## config.mk

```make
export PLATFORM = ihp-sg13g2
export DESIGN_NAME = cache_refill_engine
export DESIGN_NICKNAME = d
export VERILOG_FILES = /design/src/rtl/cache_pkg.sv /design/src/rtl/cache_refill_engine.sv
export SDC_FILE = /design/constraint.sdc
export NUM_CORES = 1
export LEC_CHECK = 0
export BUFFER_PORTS_ARGS = -buffer_cell sg13g2_buf_2
export CAP_MARGIN = 10
export CORE_ASPECT_RATIO = 0.7
export CORE_UTILIZATION = 49
export DETAILED_ROUTE_END_ITERATION = 16
export PLACE_DENSITY = 0.89
export SLEW_MARGIN = 40
export SYNTH_ARGS = -nofsm -noshare
export SYNTH_HDL_FRONTEND = slang
export SYNTH_SLANG_ARGS = --single-unit
```

## constraint.sdc

```tcl
create_clock -name i_clock -period 1.8 [get_ports i_clock]
set_clock_uncertainty 0.2 [all_clocks]
set_input_delay 0.27 -clock i_clock [delete_from_list [all_inputs] [get_ports i_clock]]
set_output_delay 0.27 -clock i_clock [all_outputs]
set_load 0.02 [all_outputs]
```

## src/rtl/cache_pkg.sv

```systemverilog
// Shared types and sizing for the instruction-cache refill path.
package cache_pkg;

    localparam int CACHE_ADDR_WIDTH  = 32;
    localparam int CACHE_INDEX_WIDTH = 5;
    localparam int CACHE_BLOCK_WIDTH = 2;
    localparam int CACHE_TAG_WIDTH   = CACHE_ADDR_WIDTH - CACHE_INDEX_WIDTH - CACHE_BLOCK_WIDTH - 2;
    localparam int WORDS_PER_LINE    = 1 << CACHE_BLOCK_WIDTH;

    typedef logic [CACHE_INDEX_WIDTH-1:0] index_t;
    typedef logic [CACHE_BLOCK_WIDTH-1:0] block_t;
    typedef logic [CACHE_TAG_WIDTH-1:0]   tag_t;

    typedef enum logic [1:0] {
        IDLE = 2'd0,
        ADDR = 2'd1,
        DATA = 2'd2,
        DONE = 2'd3
    } refill_state_t;

endpackage

```

## src/rtl/cache_refill_engine.sv

```systemverilog
// Line-refill master: fetches one cache line word by word and writes it into the cache RAMs.
// Define CACHE_REFILL_CWF_EN to start the line at the missing word (critical-word-first).
module cache_refill_engine
    import cache_pkg::*;
#(
    parameter int ADDR_WIDTH  = 32,
    parameter int DATA_WIDTH  = 32,
    parameter int INDEX_WIDTH = 5,
    parameter int BLOCK_WIDTH = 2
) (
    input  logic                   i_clock,
    input  logic                   i_reset,
    input  logic                   i_req,
    input  logic [ADDR_WIDTH-1:0]  i_addr,
    output logic                   o_busy,
    output logic                   o_done,
    output logic [ADDR_WIDTH-1:0]  o_mem_addr,
    output logic                   o_mem_rd,
    input  logic                   i_mem_ready,
    input  logic [DATA_WIDTH-1:0]  i_mem_rdata,
    input  logic                   i_mem_valid,
    output logic [INDEX_WIDTH-1:0] o_index,
    output logic [BLOCK_WIDTH-1:0] o_block,
    output logic [ADDR_WIDTH-INDEX_WIDTH-BLOCK_WIDTH-3:0] o_tag,
    output logic [DATA_WIDTH-1:0]  o_data,
    output logic                   o_wr
);

    localparam int TAG_WIDTH = ADDR_WIDTH - INDEX_WIDTH - BLOCK_WIDTH - 2;
    localparam int IDX_LSB   = BLOCK_WIDTH + 2;
    localparam int TAG_LSB   = INDEX_WIDTH + BLOCK_WIDTH + 2;
    localparam logic [BLOCK_WIDTH-1:0] LAST_WORD = '1;

    refill_state_t          state, state_next;
    logic [TAG_WIDTH-1:0]   tag_q;
    logic [INDEX_WIDTH-1:0] index_q;
    logic [BLOCK_WIDTH-1:0] block_q;
    logic [BLOCK_WIDTH-1:0] count_q;
    logic [BLOCK_WIDTH-1:0] start_block;
    logic                   unused_addr_bits;

    // Byte-offset bits never matter; the word offset only matters with CWF.
    assign unused_addr_bits = ^i_addr[BLOCK_WIDTH+1:0];

`ifdef CACHE_REFILL_CWF_EN
    assign start_block = i_addr[BLOCK_WIDTH+1:2];
`else
    assign start_block = '0;
`endif

    always_ff @(posedge i_clock) begin
        if (!i_reset) begin
            state   <= IDLE;
            tag_q   <= '0;
            index_q <= '0;
            block_q <= '0;
            count_q <= '0;
        end else begin
            state <= state_next;
            case (state)
                IDLE: begin
                    if (i_req) begin
                        tag_q   <= i_addr[ADDR_WIDTH-1:TAG_LSB];
                        index_q <= i_addr[TAG_LSB-1:IDX_LSB];
                        block_q <= start_block;
                        count_q <= '0;
                    end
                end
                // Completion is tracked by count_q, so block_q may wrap freely under CWF.
                DATA: begin
                    if (i_mem_valid && (count_q != LAST_WORD)) begin
                        block_q <= block_q + 1'b1;
                        count_q <= count_q + 1'b1;
                    end
                end
                default: ;
            endcase
        end
    end

    always_comb begin
        state_next = state;
        o_busy     = 1'b0;
        o_done     = 1'b0;
        o_mem_rd   = 1'b0;
        o_mem_addr = '0;
        o_wr       = 1'b0;
        o_index    = '0;
        o_block    = '0;
        o_tag      = '0;
        o_data     = '0;
        // Outputs stay quiet while reset is held, even before the state register clears.
        if (i_reset) begin
            case (state)
                IDLE: begin
                    if (i_req) state_next = ADDR;
                end
                ADDR: begin
                    o_busy     = 1'b1;
                    o_mem_rd   = 1'b1;
                    o_mem_addr = {tag_q, index_q, block_q, 2'b00};
                    if (i_mem_ready) state_next = DATA;
                end
                DATA: begin
                    o_busy = 1'b1;
                    if (i_mem_valid) begin
                        o_wr       = 1'b1;
                        o_data     = i_mem_rdata;
                        o_index    = index_q;
                        o_block    = block_q;
                        o_tag      = tag_q;
                        state_next = (count_q == LAST_WORD) ? DONE : ADDR;
                    end
                end
                DONE: begin
                    o_busy     = 1'b1;
                    o_done     = 1'b1;
                    state_next = IDLE;
                end
                default: state_next = IDLE;
            endcase
        end
    end

endmodule
```

## ihp-sg13g2_excerpts/config.mk

```make
# Excerpt of ihp-sg13g2/config.mk
# The design's config.mk overrides what is set with ?=.
export DONT_USE_CELLS += \
sg13g2_lgcp_1 \
sg13g2_sighold \
sg13g2_slgcp_1 \
sg13g2_dfrbp_2
export IO_PLACER_V ?= Metal2
export IO_PLACER_H ?= Metal3
export CORE_MARGIN ?= 17.5
export PLACE_DENSITY ?= 0.65
export MIN_ROUTING_LAYER    ?= Metal2
export MAX_ROUTING_LAYER    ?= Metal5
```

## ihp-sg13g2_excerpts/tech.lef

```lef
# Excerpt of ihp-sg13g2/lef/sg13g2_tech.lef
LAYER Metal2
  TYPE ROUTING ;
  DIRECTION VERTICAL ;
  PITCH 0.48 ;
  WIDTH 0.20 ;
END Metal2
LAYER Metal3
  TYPE ROUTING ;
  DIRECTION HORIZONTAL ;
  PITCH 0.42 ;
  WIDTH 0.20 ;
END Metal3
LAYER Metal4
  TYPE ROUTING ;
  DIRECTION VERTICAL ;
  PITCH 0.48 ;
  WIDTH 0.20 ;
END Metal4
LAYER Metal5
  TYPE ROUTING ;
  DIRECTION HORIZONTAL ;
  PITCH 0.42 ;
  WIDTH 0.20 ;
END Metal5
# Excerpt of ihp-sg13g2/lef/sg13g2_stdcell.lef
SITE CoreSite
  CLASS CORE ;
  SIZE 0.48 BY 3.78 ;
END CoreSite
```

## ihp-sg13g2_excerpts/setRC.tcl

```tcl
# Excerpt of ihp-sg13g2/setRC.tcl
# kohm/um and pF/um, for estimates until the routed wires are extracted.
set_layer_rc -layer Metal2 -resistance 2.53519E-03 -capacitance 1.69121E-04
set_layer_rc -layer Metal3 -resistance 1.54329E-03 -capacitance 1.82832E-04
set_layer_rc -layer Metal4 -resistance 6.31424E-04 -capacitance 1.66454E-04
set_layer_rc -layer Metal5 -resistance 6.84051E-04 -capacitance 8.57431E-05
set_wire_rc -signal -resistance 2.07259E-03 -capacitance 1.73072E-04
set_wire_rc -clock -resistance 2.48603E-03 -capacitance 1.44812E-04
```

## ihp-sg13g2_excerpts/cells.lib

```liberty
/* Excerpt of the cell library that the flow read, with its values unchanged. It holds, for a
   selection of cell families, the type with the most instances after synthesis of the first run. It
   also covers part of the worst setup path after synthesis of the first run. Delay tables are given
   for some arcs of that path, cut to the rows and columns near its slews and loads. Other cells,
   attributes and tables are omitted. */
/* ihp-sg13g2/lib/sg13g2_stdcell_typ_1p20V_25C.lib */
library (sg13g2_stdcell_typ_1p20V_25C) {
  delay_model : table_lookup;
  capacitive_load_unit (1,pf);
  leakage_power_unit : "1pW";
  time_unit : "1ns";
  voltage_unit : "1V";
  input_threshold_pct_fall : 50;
  input_threshold_pct_rise : 50;
  nom_temperature : 25;
  nom_voltage : 1.2;
  output_threshold_pct_fall : 50;
  output_threshold_pct_rise : 50;
  slew_lower_threshold_pct_fall : 20;
  slew_lower_threshold_pct_rise : 20;
  slew_upper_threshold_pct_fall : 80;
  slew_upper_threshold_pct_rise : 80;
  operating_conditions (sg13g2_stdcell_typ_1p20V_25C) {
    process : 1;
    temperature : 25;
    voltage : 1.2;
  }
  lu_table_template (TIMING_DELAY_7x7ds1) {
    variable_1 : input_net_transition;
    variable_2 : total_output_net_capacitance;
  }
  cell (sg13g2_a21oi_1) {
    area : 9.072;
    cell_leakage_power : 114.477;
    pin (Y) {
      direction : "output";
      function : "!((A1*A2)+B1)";
    }
    pin (A1) {
      direction : "input";
      capacitance : 0.00301392;
    }
    pin (A2) {
      direction : "input";
      capacitance : 0.00304949;
    }
    pin (B1) {
      direction : "input";
      capacitance : 0.00287829;
    }
  }
  cell (sg13g2_and2_1) {
    area : 9.072;
    cell_leakage_power : 137.61;
    pin (X) {
      direction : "output";
      function : "(A*B)";
      timing () {
        related_pin : "B";
        timing_sense : positive_unate;
        timing_type : combinational;
        cell_rise (TIMING_DELAY_7x7ds1) {
          index_1 ("0.0186, 0.0966, 0.174");
          index_2 ("0.001, 0.0234");
          values ( \
            "0.0708644, 0.139707", \
            "0.101782, 0.171414", \
            "0.12286, 0.19369" \
          );
        }
      }
    }
    pin (A) {
      direction : "input";
      capacitance : 0.00254256;
    }
    pin (B) {
      direction : "input";
      capacitance : 0.00253612;
    }
  }
  cell (sg13g2_buf_8) {
    area : 23.5872;
    pin (X) {
      direction : "output";
      function : "A";
      timing () {
        related_pin : "A";
        timing_sense : positive_unate;
        timing_type : combinational;
        cell_rise (TIMING_DELAY_7x7ds1) {
          index_1 ("0.0186, 0.0966, 0.174");
          index_2 ("0.001, 0.1872");
          values ( \
            "0.0558704, 0.128711", \
            "0.0936785, 0.167695", \
            "0.118276, 0.194256" \
          );
        }
      }
    }
    pin (A) {
      direction : "input";
      capacitance : 0.00856578;
    }
  }
  cell (sg13g2_dfrbpq_1) {
    area : 48.9888;
    cell_leakage_power : 510.516;
    pin (Q) {
      direction : "output";
      function : "IQ";
    }
    pin (CLK) {
      direction : "input";
      capacitance : 0.00276968;
    }
    pin (D) {
      direction : "input";
      capacitance : 0.00141962;
    }
    pin (RESET_B) {
      direction : "input";
      capacitance : 0.00508666;
    }
    ff (IQ,IQN) {
      clear : "RESET_B'";
      clocked_on : "CLK";
      next_state : "D";
    }
  }
  cell (sg13g2_nand2_2) {
    area : 10.8864;
    pin (Y) {
      direction : "output";
      function : "!(A*B)";
      timing () {
        related_pin : "B";
        timing_sense : negative_unate;
        timing_type : combinational;
        cell_fall (TIMING_DELAY_7x7ds1) {
          index_1 ("0.0186, 0.0966, 0.174");
          index_2 ("0.001, 0.0468");
          values ( \
            "0.0335398, 0.133185", \
            "0.0573555, 0.170153", \
            "0.0707263, 0.201703" \
          );
        }
      }
    }
    pin (A) {
      direction : "input";
      capacitance : 0.00559162;
    }
    pin (B) {
      direction : "input";
      capacitance : 0.00571313;
    }
  }
  cell (sg13g2_nand3_1) {
    area : 9.072;
    cell_leakage_power : 87.1848;
    pin (Y) {
      direction : "output";
      function : "!(A*B*C)";
    }
    pin (A) {
      direction : "input";
      capacitance : 0.00287977;
    }
    pin (B) {
      direction : "input";
      capacitance : 0.00300949;
    }
    pin (C) {
      direction : "input";
      capacitance : 0.00297917;
    }
  }
  cell (sg13g2_nor2_2) {
    area : 10.8864;
    pin (Y) {
      direction : "output";
      function : "!(A+B)";
      timing () {
        related_pin : "B";
        timing_sense : negative_unate;
        timing_type : combinational;
        cell_rise (TIMING_DELAY_7x7ds1) {
          index_1 ("0.0186, 0.0966");
          index_2 ("0.0234, 0.039");
          values ( \
            "0.0993172, 0.144975", \
            "0.133242, 0.179925" \
          );
        }
      }
    }
    pin (A) {
      direction : "input";
      capacitance : 0.00580332;
    }
    pin (B) {
      direction : "input";
      capacitance : 0.00560432;
    }
  }
  cell (sg13g2_o21ai_1) {
    area : 9.072;
    cell_leakage_power : 126.64;
    pin (Y) {
      direction : "output";
      function : "!((A1+A2)*B1)";
    }
    pin (A1) {
      direction : "input";
      capacitance : 0.00337155;
    }
    pin (A2) {
      direction : "input";
      capacitance : 0.0033406;
    }
    pin (B1) {
      direction : "input";
      capacitance : 0.00320963;
    }
  }
}
```

# Word-level counts from Yosys, hierarchy flattened
# Cells that the tools add are included.
[word_totals]
register_bits = 34
latchBits = 0
ram_bits = 0
rom_bits = 0
inputBits = 69
out_inout_bits = 98
elab_cells = 56
mem_count = 0
[classes]
n_addsub = 2
mul = 0
n_div = 0
n_lt_le_gt_ge = 0
eq_ne = 9
shift = 0
mux = 33
bitwise_logic = 0
n_reduce_logical = 7
[op_table]
columns = ["cell", "count"]
rows = [
  ["32-bit two-way mux", 5],
  ["23-bit two-way mux", 3],
  ["2-bit two-way mux", 10],
  ["5-bit two-way mux", 3],
  ["2-bit != test (second input constant)", 5],
  ["1-bit two-way mux", 9],
  ["2-bit case mux with 2 select lines", 2],
  ["2-bit case mux with 4 select lines", 1],
  ["2-bit == test (second input constant)", 3],
  ["3-bit AND reduction", 2],
  ["2-bit by 1-bit adder with 2-bit output (second input constant)", 2],
  ["3-bit OR reduction", 1],
  ["2-bit by 1-bit == test with 1-bit output (second input constant)", 1],
  ["2-bit logical NOT", 1],
  ["2-bit AND reduction", 1],
  ["2-bit nonzero test", 1],
  ["1-bit logical AND", 1],
]

# Logic depth before layout (Yosys ltp)
# Gate-level depths: netlist of the first run.
[depth]
word_depth = 4
mapped_depth = 5
mapped_depth_nobuf = 3

# Worst setup path after synthesis of the first run
# No wires, ideal clock.
[synth_timing]
path_kind = "input to output"
startpoint = "input i_reset"
endpoint = "output o_mem_addr[14]"
arrival_time_ns = 0.767
slack_ns = 0.563
stages = 5
cell_sequence = "buf_8 -> nand2_2 -> nor2_2 -> buf_8 -> and2_1"
[synth_between]
elab_chain_cells = 1
[synth_lines]
columns = ["item", "line_no", "source"]
rows = [
  ["start: declaration", "cache_refill_engine.sv:12", "input logic i_reset,"],
  ["32-bit two-way mux", "cache_refill_engine.sv:93", "if (i_reset) begin"],
  ["end: declaration", "cache_refill_engine.sv:17", "output logic [ADDR_WIDTH-1:0] o_mem_addr,"],
]
# Every way passes these cells.

# Worst setup path in the final report of the first run
[layout_timing]
startpoint = "register state[0]"
endpoint = "output o_tag[5]"
[layout_between]
elab_chain_cells = 3
[layout_lines]
columns = ["item", "line_no", "source"]
rows = [
  ["start: declaration", "cache_refill_engine.sv:34", "refill_state_t state, state_next;"],
  ["start signal: assignment", "cache_refill_engine.sv:59", "state <= state_next;"],
  ["2-bit == test", "cache_refill_engine.sv:94", "case (state)"],
  ["23-bit two-way mux", "cache_refill_engine.sv:94", ""],
  ["23-bit two-way mux", "cache_refill_engine.sv:93", ""],
  ["end: declaration", "cache_refill_engine.sv:24", "output logic [ADDR_WIDTH-INDEX_WIDTH-BLOCK_WIDTH-3:0] o_tag,"],
]
# Every way passes these cells.

# The excerpt's cells in the synthesized netlist of the first run
[synth_cells_by_type]
columns = ["cell", "count", "total_area_um2"]
rows = [
  ["and2_1", 93, 843.7],
  ["dfrbpq_1", 34, 1665.6],
  ["a21oi_1", 33, 299.4],
  ["o21ai_1", 33, 299.4],
  ["nand3_1", 32, 290.3],
  ["buf_8", 15, 353.8],
  ["nand2_2", 1, 10.9],
  ["nor2_2", 1, 10.9],
  ["types not in the excerpt (19)", 44, 417.3],
  ["all cells", 286, 4191.3],
]

# Cell delays on the worst setup path before layout of the first run
# No wires, ideal clock.
[synth_launch]
path_kind = "input to output"
input_arrival_ns = 0.2700
[synth_path_arcs]
columns = ["cell", "arc", "edges", "in_slew_ns", "load_pF", "arc_delay_ns", "out_arrival_ns"]
rows = [
  ["buf_8", "A to X", "rise to rise", 0.0000, 0.0330, 0.0593, 0.3293],
  ["nand2_2", "B to Y", "rise to fall", 0.0290, 0.0083, 0.0529, 0.3822],
  ["nor2_2", "B to Y", "fall to rise", 0.0396, 0.0287, 0.1241, 0.5063],
  ["buf_8", "A to X", "rise to rise", 0.1359, 0.0433, 0.1232, 0.6295],
  ["and2_1", "B to X", "rise to rise", 0.0397, 0.0200, 0.1378, 0.7674],
]
[synth_capture]
arrival_time_ns = 0.7674
required_time_ns = 1.3300
slack_ns = 0.5626

==> flow_metrics.env, run 1 <==
export IMPL_status="finished clean"
export IMPL_rsz0062_at_grt="no"
export IMPL_drv_cap=0
export IMPL_critical_path_class="register to primary output"
export IMPL_fp_dieW_um=146
export IMPL_wl_metal2_um=6990
export IMPL_portBuffers=160
export IMPL_nets=574
export IMPL_n_antenna_cell=0
export IMPL_register_area_um2=1670
export IMPL_grt_pass1_vias=2667
export IMPL_tns_ns=0
export IMPL_finalHoldViolCount=0
export IMPL_via_per_inst=5.10
export IMPL_syn2layout_area_growth_pct=41.9
export IMPL_ys_flop_type="dfrbpq_1"
export IMPL_worst_pin_slew_ns=0.174
export IMPL_design_area_um2=5950
export IMPL_clock_root_buffer="buf_4"
export IMPL_crit_arrival_ns=1.22
export IMPL_critPathMaxFanout=8
export IMPL_drv_fanout=0
export IMPL_endpoint_kind="primary output"
export IMPL_fin_crit_sh_pct=93.8
export IMPL_leakage_nw=180
export IMPL_routedWlPerCell_um=23.5
export IMPL_required_ns=1.33
export IMPL_fin_hold_ws_ns=0.0149
export IMPL_yosysSeqAreaShare_pct=39.7
export IMPL_synth_lib_cells_used_distinct=27
export IMPL_start_util_pct=50.4
export IMPL_num_vias=2594
export IMPL_period_needed_ns=1.69
export IMPL_gr_usage_all_layers_pct=9.81
export IMPL_grt_max_degree=9
export IMPL_htree_levels=3
export IMPL_multi_input_area_um2=1980
export IMPL_core_area_um2=8310
export IMPL_cts_tree="built"
export IMPL_numCtsBuffers=9
export IMPL_drv_slew=0
export IMPL_synth_area_um2=4190
export IMPL_clk_path_buf_depth=2
export IMPL_wl_um=12000
export IMPL_first_pass_iters=4
export IMPL_max_freq_ghz=0.593
export IMPL_worstHoldPathType="input pin to register"
export IMPL_wl_metal4_um=130
export IMPL_drc=0
export IMPL_ys_ff_latch=34
export IMPL_setup_viol=0
export IMPL_hold_buffers=0
export IMPL_grt_overflow=0
export IMPL_gp_congestion=0.560
export IMPL_dp_hpwl_um=10200
export IMPL_synth_cells=286
export IMPL_dr_wl_metal3_um=4810
export IMPL_grt_pass1_wl_um=18100
export IMPL_peakVddDrop_v=0.00298
export IMPL_drt_initial_drc_count=169
export IMPL_post_synth_cell_area_avg_um2=14.7
export IMPL_clock_sinks=34
export IMPL_boundaryPins=167
export IMPL_rows=20
export IMPL_ant_nets=0
export IMPL_yosysWarnings=1
export IMPL_clkTransAtPathRegs_ns=0.04
export IMPL_slew_headroom_pct=93.0
export IMPL_dieHeight_um=112
export IMPL_clock_latency_ns=0.23
export IMPL_fillCellCount=446
export IMPL_n_tap_cell=0
export IMPL_drive_above_1_share_pct=37.3
export IMPL_dpl_cell_area_um2=5730
export IMPL_die_area_um2=16400
export IMPL_antenna_found_initial=0
export IMPL_powerDensity_nw_per_um2=285
export IMPL_start_kind="register"
[registers in the layout (all words and copies together) (netlist names)]
signal / flops
tag_q: 23
index_q: 5
block_q: 2
state: 2
count_q: 2
[cells by family (layout without fill, tap and decap cells)]
family	count (synthesis)	count (layout)	share of synthesized area, %
simple gates	145	145	31.6
compound gates	69	69	15.2
buf+inv	35	224	12.6
flops	34	34	39.7
other cells	2	36	0.346
mux	1	1	0.433
[cells in the mapped netlist, types with 2 or more instances]
cell / n / area [um2]
a21o_1: 2 / 25.4
buf_1: 6 / 43.5
nand2_1: 3 / 21.8
a21oi_1: 33 / 299
o21ai_1: 33 / 299
buf_4: 4 / 58.1
nand3_1: 32 / 290
nor2_1: 4 / 29.0
and2_1: 93 / 844
inv_1: 4 / 21.8
dfrbpq_1: 34 / 1670
nor2b_2: 2 / 25.4
buf_8: 15 / 354
nand4_1: 2 / 21.8
nor2b_1: 2 / 18.1
nand2b_1: 2 / 18.1
buf_2: 5 / 45.4
[per-stage QoR]
| stage | util (%) | std cells | worst slack [ns] | total power [mW] |
|---|---|---|---|---|
| after floorplan | - | 320 | 0.563 | 1.25 |
| after global placement | 69.0 | 493 | 0.146 | 1.31 |
| after detailed placement | 69.0 | 493 | 0.0523 | 1.32 |
| after CTS | 71.0 | 508 | 0.0110 | 1.70 |
| after global routing | 71.6 | 509 | 0.0110 | 1.76 |
| final | 71.6 | 509 | 0.112 | 1.69 |
[routing by layer]
metal / global-route usage (%) / vias up / part of all wire, %
Metal1: - / 1383 / -
Metal2: 26.2 / 1168 / 58
Metal3: 14.7 / 39 / 40
Metal4: 0 / 4 / 1.1
Metal5: 0 / - / 0.16
[area by class of cell]
cell class | count | area share [%]
clock buffers | 9 | 2.20
clock inverters | 6 | 0.549
inverters | 5 | 0.488
multi-input cells | 215 | 33.4
flip-flops and latches | 34 | 28.0
tie cells | 36 | 4.39
repair buffers | 204 | 31.0
[power by group]
part | total (mW) | switching (mW) | internal, mW
clock network | 0.385 | 0.192 | 0.193
logic | 0.213 | 0.119 | 0.0932
registers | 1.10 | 0.0219 | 1.07
total | 1.69 | 0.333 | 1.36
[cell usage in the layout (no fill, tap or decap), types with 3 or more instances in the layout]
| cell type | instances |
|---|---|
| buf_8 | 3 |
| inv_1 | 10 |
| buf_1 | 31 |
| a21oi_1 | 33 |
| o21ai_1 | 33 |
| nand2_1 | 3 |
| and2_1 | 93 |
| tiehi | 34 |
| nor2_1 | 3 |
| buf_2 | 169 |
| nand3_1 | 32 |
| dfrbpq_1 | 34 |
| buf_4 | 10 |
[what timing repair did]
action | CTS | global route
pin swaps | 0 | 1
setup endpoints to repair | 33 | 30
resized for setup | 1 | 5
endpoints found under the hold margin | 0 | 0
setup buffers | 0 | 1
[worst max-delay path: stages, from the launching register on]
cell	delay [ns]
dfrbpq_1	0.22
nand2b_1	0.14
nor2_2	0.09
buf_8	0.10
buf_4	0.10
buf_2	0.12
and2_1	0.11
buf_2	0.10
[path summary, 6_finish.rpt]
| path | from | cells past startpoint | slack (ns) | end |
|---|---|---|---|---|
| max | state[0] | 7 | 0.11 | o_tag[5] |
| min | i_addr[13] | 3 | 0.01 | tag_q[4] |
| max reg2reg | state[1] | 5 | 0.45 | tag_q[9] |
| min reg2reg | tag_q[7] | 2 | 0.13 | tag_q[7] |
No activity file was read; power rests on OpenSTA's default activity.
==> run 2, diff against run 1 <==
CORE_UTILIZATION = 45   (was 49)
PLACE_DENSITY = default   (was 0.89)
PLACE_DENSITY_LB_ADDON = 0.1   (was default)
==> flow_metrics.env, run 2 (synthesis results as in run 1) <==
export IMPL_status="finished clean"
export IMPL_fillCellCount=496
export IMPL_reg_largest_list="tag_q x23, index_q x5"
export IMPL_clkTransAtPathRegs_ns=0.04
export IMPL_finalHoldViolCount=0
export IMPL_syn2layout_area_growth_pct=40.5
export IMPL_drv_cap=0
export IMPL_grt_pass1_wl_um=18100
export IMPL_p_int_mw=1.36
export IMPL_num_vias=2565
export IMPL_leakage_nw=202
export IMPL_required_ns=1.33
export IMPL_peakVddDrop_v=0.00393
export IMPL_seq_power_share_pct=65.2
export IMPL_p_sw_mw=0.327
export IMPL_cts_tree="built"
export IMPL_critical_path_class="register to primary output"
export IMPL_dp_hpwl_um=10100
export IMPL_power_mw=1.69
export IMPL_clock_root_buffer="buf_4"
export IMPL_dieHeight_um=116
export IMPL_routedWlPerCell_um=23.5
export IMPL_crit_arrival_ns=1.18
export IMPL_drv_slew=0
export IMPL_clock_latency_ns=0.22
export IMPL_slew_headroom_pct=92.5
export IMPL_period_needed_ns=1.65
export IMPL_start_util_pct=48.3
export IMPL_n_tap_cell=0
export IMPL_gp_congestion=0.520
export IMPL_die_area_um2=17400
export IMPL_htree_levels=3
export IMPL_setup_viol=0
export IMPL_worstHoldPathType="input pin to register"
export IMPL_rows=20
export IMPL_fin_hold_ws_ns=0.0214
export IMPL_ant_nets=0
export IMPL_largest_register_ffs=23
export IMPL_clock_sinks=34
export IMPL_dr_wl_metal3_um=5170
export IMPL_worst_pin_slew_ns=0.189
export IMPL_pwr_share_comb_pct=12.4
export IMPL_start_kind="register"
export IMPL_wl_metal4_um=105
export IMPL_final_cell_mix="166 x buf_2, 93 x and2_1, 36 x buf_1"
export IMPL_gr_usage_all_layers_pct=9.05
export IMPL_via_per_inst=5.05
export IMPL_netSwitchingFraction_pct=19.4
export IMPL_first_pass_iters=6
export IMPL_clk_path_buf_depth=2
export IMPL_postCtsSetupBuffers=0
export IMPL_boundaryPins=167
export IMPL_numCtsBuffers=9
export IMPL_max_freq_ghz=0.605
export IMPL_clkPwrFrac_pct=22.4
export IMPL_wl_um=11900
export IMPL_final_common_cell="buf_2"
export IMPL_endpoint_kind="primary output"
export IMPL_grt_pass1_vias=2691
export IMPL_n_antenna_cell=0
export IMPL_core_area_um2=8670
export IMPL_powerDensity_nw_per_um2=286
export IMPL_nets=573
export IMPL_fp_dieW_um=150
export IMPL_fin_crit_sh_pct=91.8
export IMPL_grt_overflow=0
export IMPL_drv_fanout=0
export IMPL_wl_metal2_um=6650
export IMPL_drc=0
export IMPL_critPathMaxFanout=8
export IMPL_drive_above_1_share_pct=36.6
export IMPL_rsz0062_at_grt="no"
export IMPL_grt_max_degree=9
export IMPL_portBuffers=160
export IMPL_largest_register="tag_q"
export IMPL_drt_initial_drc_count=128
export IMPL_antenna_found_initial=0
run 2: cell types whose count changed in the layout (fill, tap and decap cells not counted):
cell | previous run | this run
buf_2 | 169 | 166
dfrbpq_2 | 0 | 2
buf_1 | 31 | 36
dfrbpq_1 | 34 | 32
buf_8 | 3 | 0
run 2: area by class of cell:
| class | instances | area (um2) | share of cell area, % |
|---|---|---|---|
| Tie cell | 36 | 261 | 4.44 |
| Inverter | 5 | 29.0 | 0.493 |
| Sequential cell | 34 | 1670 | 28.3 |
| Clock inverter | 6 | 32.7 | 0.555 |
| Multi-Input combinational cell | 215 | 1980 | 33.7 |
| Timing Repair Buffer | 203 | 1780 | 30.3 |
| Clock buffer | 9 | 131 | 2.22 |
run 2: worst paths after layout:
path	startpoint	end	slack, ns	depth (start not counted)
setup / recovery	state[0]	o_data[5]	0.15	6
hold / removal	i_addr[10]	tag_q[1]	0.02	3
hold reg to reg	count_q[1]	count_q[1]	0.12	2
setup reg to reg	state[1]	tag_q[6]	0.44	6
run 2: metal layers:
layer   vias up  share of wire [%]  global-route usage, %
Metal5        -              0.092                      0
Metal1     1372                  -                      -
Metal4        6               0.88                      0
Metal3       31                 43                   14.0
Metal2     1156                 56                   23.1
run 2: repair_timing:
item | CTS | global route
hold buffers | 0 | 0
resized for setup | 0 | 8
setup endpoints to repair | 10 | 53
cloned | 0 | 0
run 2: stage by stage:
step	instance area [um2]	setup TNS [ns]	std cells	util, %	setup slack (ns)
finish	5890	0	508	67.9	0.148
global route	5890	0	508	67.9	0.0112
CTS	5870	-0.106	508	67.7	-0.0149
detailed placement	5710	0	493	65.8	0.163
global placement	5710	0	493	65.8	0.180
floorplan	4440	0	320	-	0.563
run 2: critical path: stages, from the launching register on:
cell	delay (ns)
dfrbpq_2	0.23
nand2b_1	0.12
nor2_2	0.11
buf_2	0.13
buf_1	0.15
and2_1	0.12
buf_2	0.10
run 2: power by group through the flow:
stage	registers [mW]	clock network, mW	logic (mW)
final	1.10	0.378	0.209
after floorplan	1.10	0	0.146
after global placement	1.11	0	0.200
after detailed placement	1.11	0	0.206
after global routing	1.10	0.411	0.233
after CTS	1.10	0.386	0.207
==> run 3, diff against run 2 <==
CORE_ASPECT_RATIO = default   (was 0.7)
CORE_UTILIZATION = 41   (was 45)
HOLD_SLACK_MARGIN = 0.1   (was default)
clock period = 1.5 ns   (was 1.8 ns; I/O delays follow)
==> flow_metrics.env, run 3 (synthesis results as in run 1) <==
export IMPL_critical_path_class="register to primary output"
export IMPL_die_area_um2=18500
export IMPL_largest_register_ffs=23
export IMPL_fp_dieW_um=136
export IMPL_cts_tree="built"
export IMPL_drv_fanout=0
export IMPL_first_pass_iters=4
export IMPL_drc=0
export IMPL_cp_cell_sequence="nand2b_2, nor2_2, buf_2, buf_4, and2_1, buf_2"
export IMPL_n_tap_cell=0
export IMPL_tns_ns=0
export IMPL_portBuffers=160
export IMPL_r2r_start="state[0]"
export IMPL_setup_viol=0
export IMPL_endpoint_kind="primary output"
export IMPL_via_per_inst=5.15
export IMPL_htree_levels=3
export IMPL_drt_initial_drc_count=249
export IMPL_clk_path_buf_depth=2
export IMPL_n_antenna_cell=0
export IMPL_finalHoldViolCount=0
export IMPL_ff2ff_setup_slack_ns=0.20
export IMPL_wl_um=14100
export IMPL_crit_arrival_ns=1.07
export IMPL_drv_cap=0
export IMPL_dp_hpwl_um=9920
export IMPL_dr_wl_metal3_um=5700
export IMPL_wl_metal4_um=261
export IMPL_period_needed_ns=1.50
export IMPL_worst_pin_slew_ns=0.182
export IMPL_routedWlPerCell_um=25.6
export IMPL_fin_crit_sh_pct=100
export IMPL_grt_overflow=0
export IMPL_fin_util_pct=73.5
export IMPL_rsz0062_at_grt="yes"
export IMPL_start_util_pct=42.3
export IMPL_clkTransAtPathRegs_ns=0.04
export IMPL_power_mw=2.14
export IMPL_register_area_um2=1670
export IMPL_antenna_found_initial=0
export IMPL_reg2reg_to="tag_q[0]"
export IMPL_gr_usage_all_layers_pct=9.40
export IMPL_min_from="tag_q[16]"
export IMPL_drive_above_1_share_pct=37.6
export IMPL_path_common_cell="buf_2"
export IMPL_crit_path_top_delay_cell="dfrbpq_2"
export IMPL_final_common_cell="buf_2"
export IMPL_status="finished clean"
export IMPL_multi_input_area_um2=2000
export IMPL_grt_max_degree=9
export IMPL_path_buf_inv=3
export IMPL_dieHeight_um=136
export IMPL_leakage_nw=246
export IMPL_min_path_cells=2
export IMPL_rows=26
export IMPL_slew_headroom_pct=92.8
export IMPL_grt_pass1_vias=2780
export IMPL_syn2layout_area_growth_pct=73.7
export IMPL_final_cell_mix="137 x buf_2, 85 x and2_1, 34 x tiehi, 34 x buf_8"
export IMPL_core_area_um2=9910
export IMPL_worstHoldPathType="register to register"
export IMPL_clock_latency_ns=0.22
export IMPL_start_kind="register"
export IMPL_fillCellCount=437
export IMPL_boundaryPins=167
export IMPL_required_ns=1.07
export IMPL_max_freq_ghz=0.667
export IMPL_nets=615
export IMPL_gp_congestion=0.539
export IMPL_wl_metal2_um=8130
export IMPL_peakVddDrop_v=0.00914
export IMPL_ant_nets=0
export IMPL_whs_endpoint="tag_q[16]"
export IMPL_num_vias=2835
export IMPL_r2r_cells=6
export IMPL_path_delay_family="buffers and inverters"
export IMPL_slowest_delay_ns=0.20
export IMPL_critPathMaxFanout=8
export IMPL_clock_sinks=34
export IMPL_reg_largest_list="tag_q x23, index_q x5"
export IMPL_numCtsBuffers=9
export IMPL_powerDensity_nw_per_um2=294
export IMPL_clock_root_buffer="buf_4"
export IMPL_largest_register="tag_q"
export IMPL_grt_pass1_wl_um=19200
export IMPL_drv_slew=0
run 3: routing by layer:
| layer | share of wire (%) | global-route usage, % | vias to the layer above |
|---|---|---|---|
| Metal1 | - | - | 1469 |
| Metal5 | 0 | 0 | - |
| Metal3 | 40 | 13.6 | 50 |
| Metal4 | 1.9 | 0.153 | 0 |
| Metal2 | 58 | 25.2 | 1316 |
run 3: cell type report:
type                    count  share of cell area [%]
tie cells                  36                    3.59
repair buffers            245                    43.3
flip-flops and latches     34                    22.9
clock inverters             6                   0.449
clock buffers               9                    1.79
multi-input cells         215                    27.5
inverters                   5                   0.399
run 3: repair_timing:
| item | CTS | global route |
|---|---|---|
| setup buffers | 3 | 3 |
| resized for setup | 26 | 44 |
| hold buffers | 32 | 0 |
| pin swaps | 9 | 6 |
| hold endpoints to repair | 32 | 0 |
| setup endpoints to repair | 67 | 81 |
run 3: power breakdown:
part / internal [mW] / switching (mW)
Sequential: 1.29 / 0.0270
Clock: 0.232 / 0.227
Combinational: 0.194 / 0.167
run 3: worst reg2reg max path, delay by kind of cell, from the launching register on:
kind                   cells  stage delay, ns
flip-flops                 1            0.20
AND/OR/NAND/NOR            2            0.29
AO/OA/AOI/OAI              1            0.11
buffers and inverters      3            0.37
run 3: how the worst max path moves through the flow:
stage	start	end	slack, ns	cells after the start
after floorplan	i_reset	o_mem_addr[14]	0.35	5
after global placement	i_mem_valid	o_tag[7]	0.06	7
after detailed placement	i_mem_valid	o_tag[7]	0.03	7
after CTS	state[0]	o_tag[7]	-0.03	6
after global routing	state[0]	o_tag[12]	-0.07	6
final	state[0]	o_tag[12]	0.0002	6
run 3: metrics by stage:
stage	instances	setup slack, ns	area (um2)	hold WS (ns)
after global routing	550	-0.0728	7280	0.145
after floorplan	320	0.353	4440	0.0873
after global placement	497	0.0584	5820	0.101
after detailed placement	497	0.0265	5820	0.112
final	550	0.000210	7280	0.122
after CTS	547	-0.0304	6790	0.121
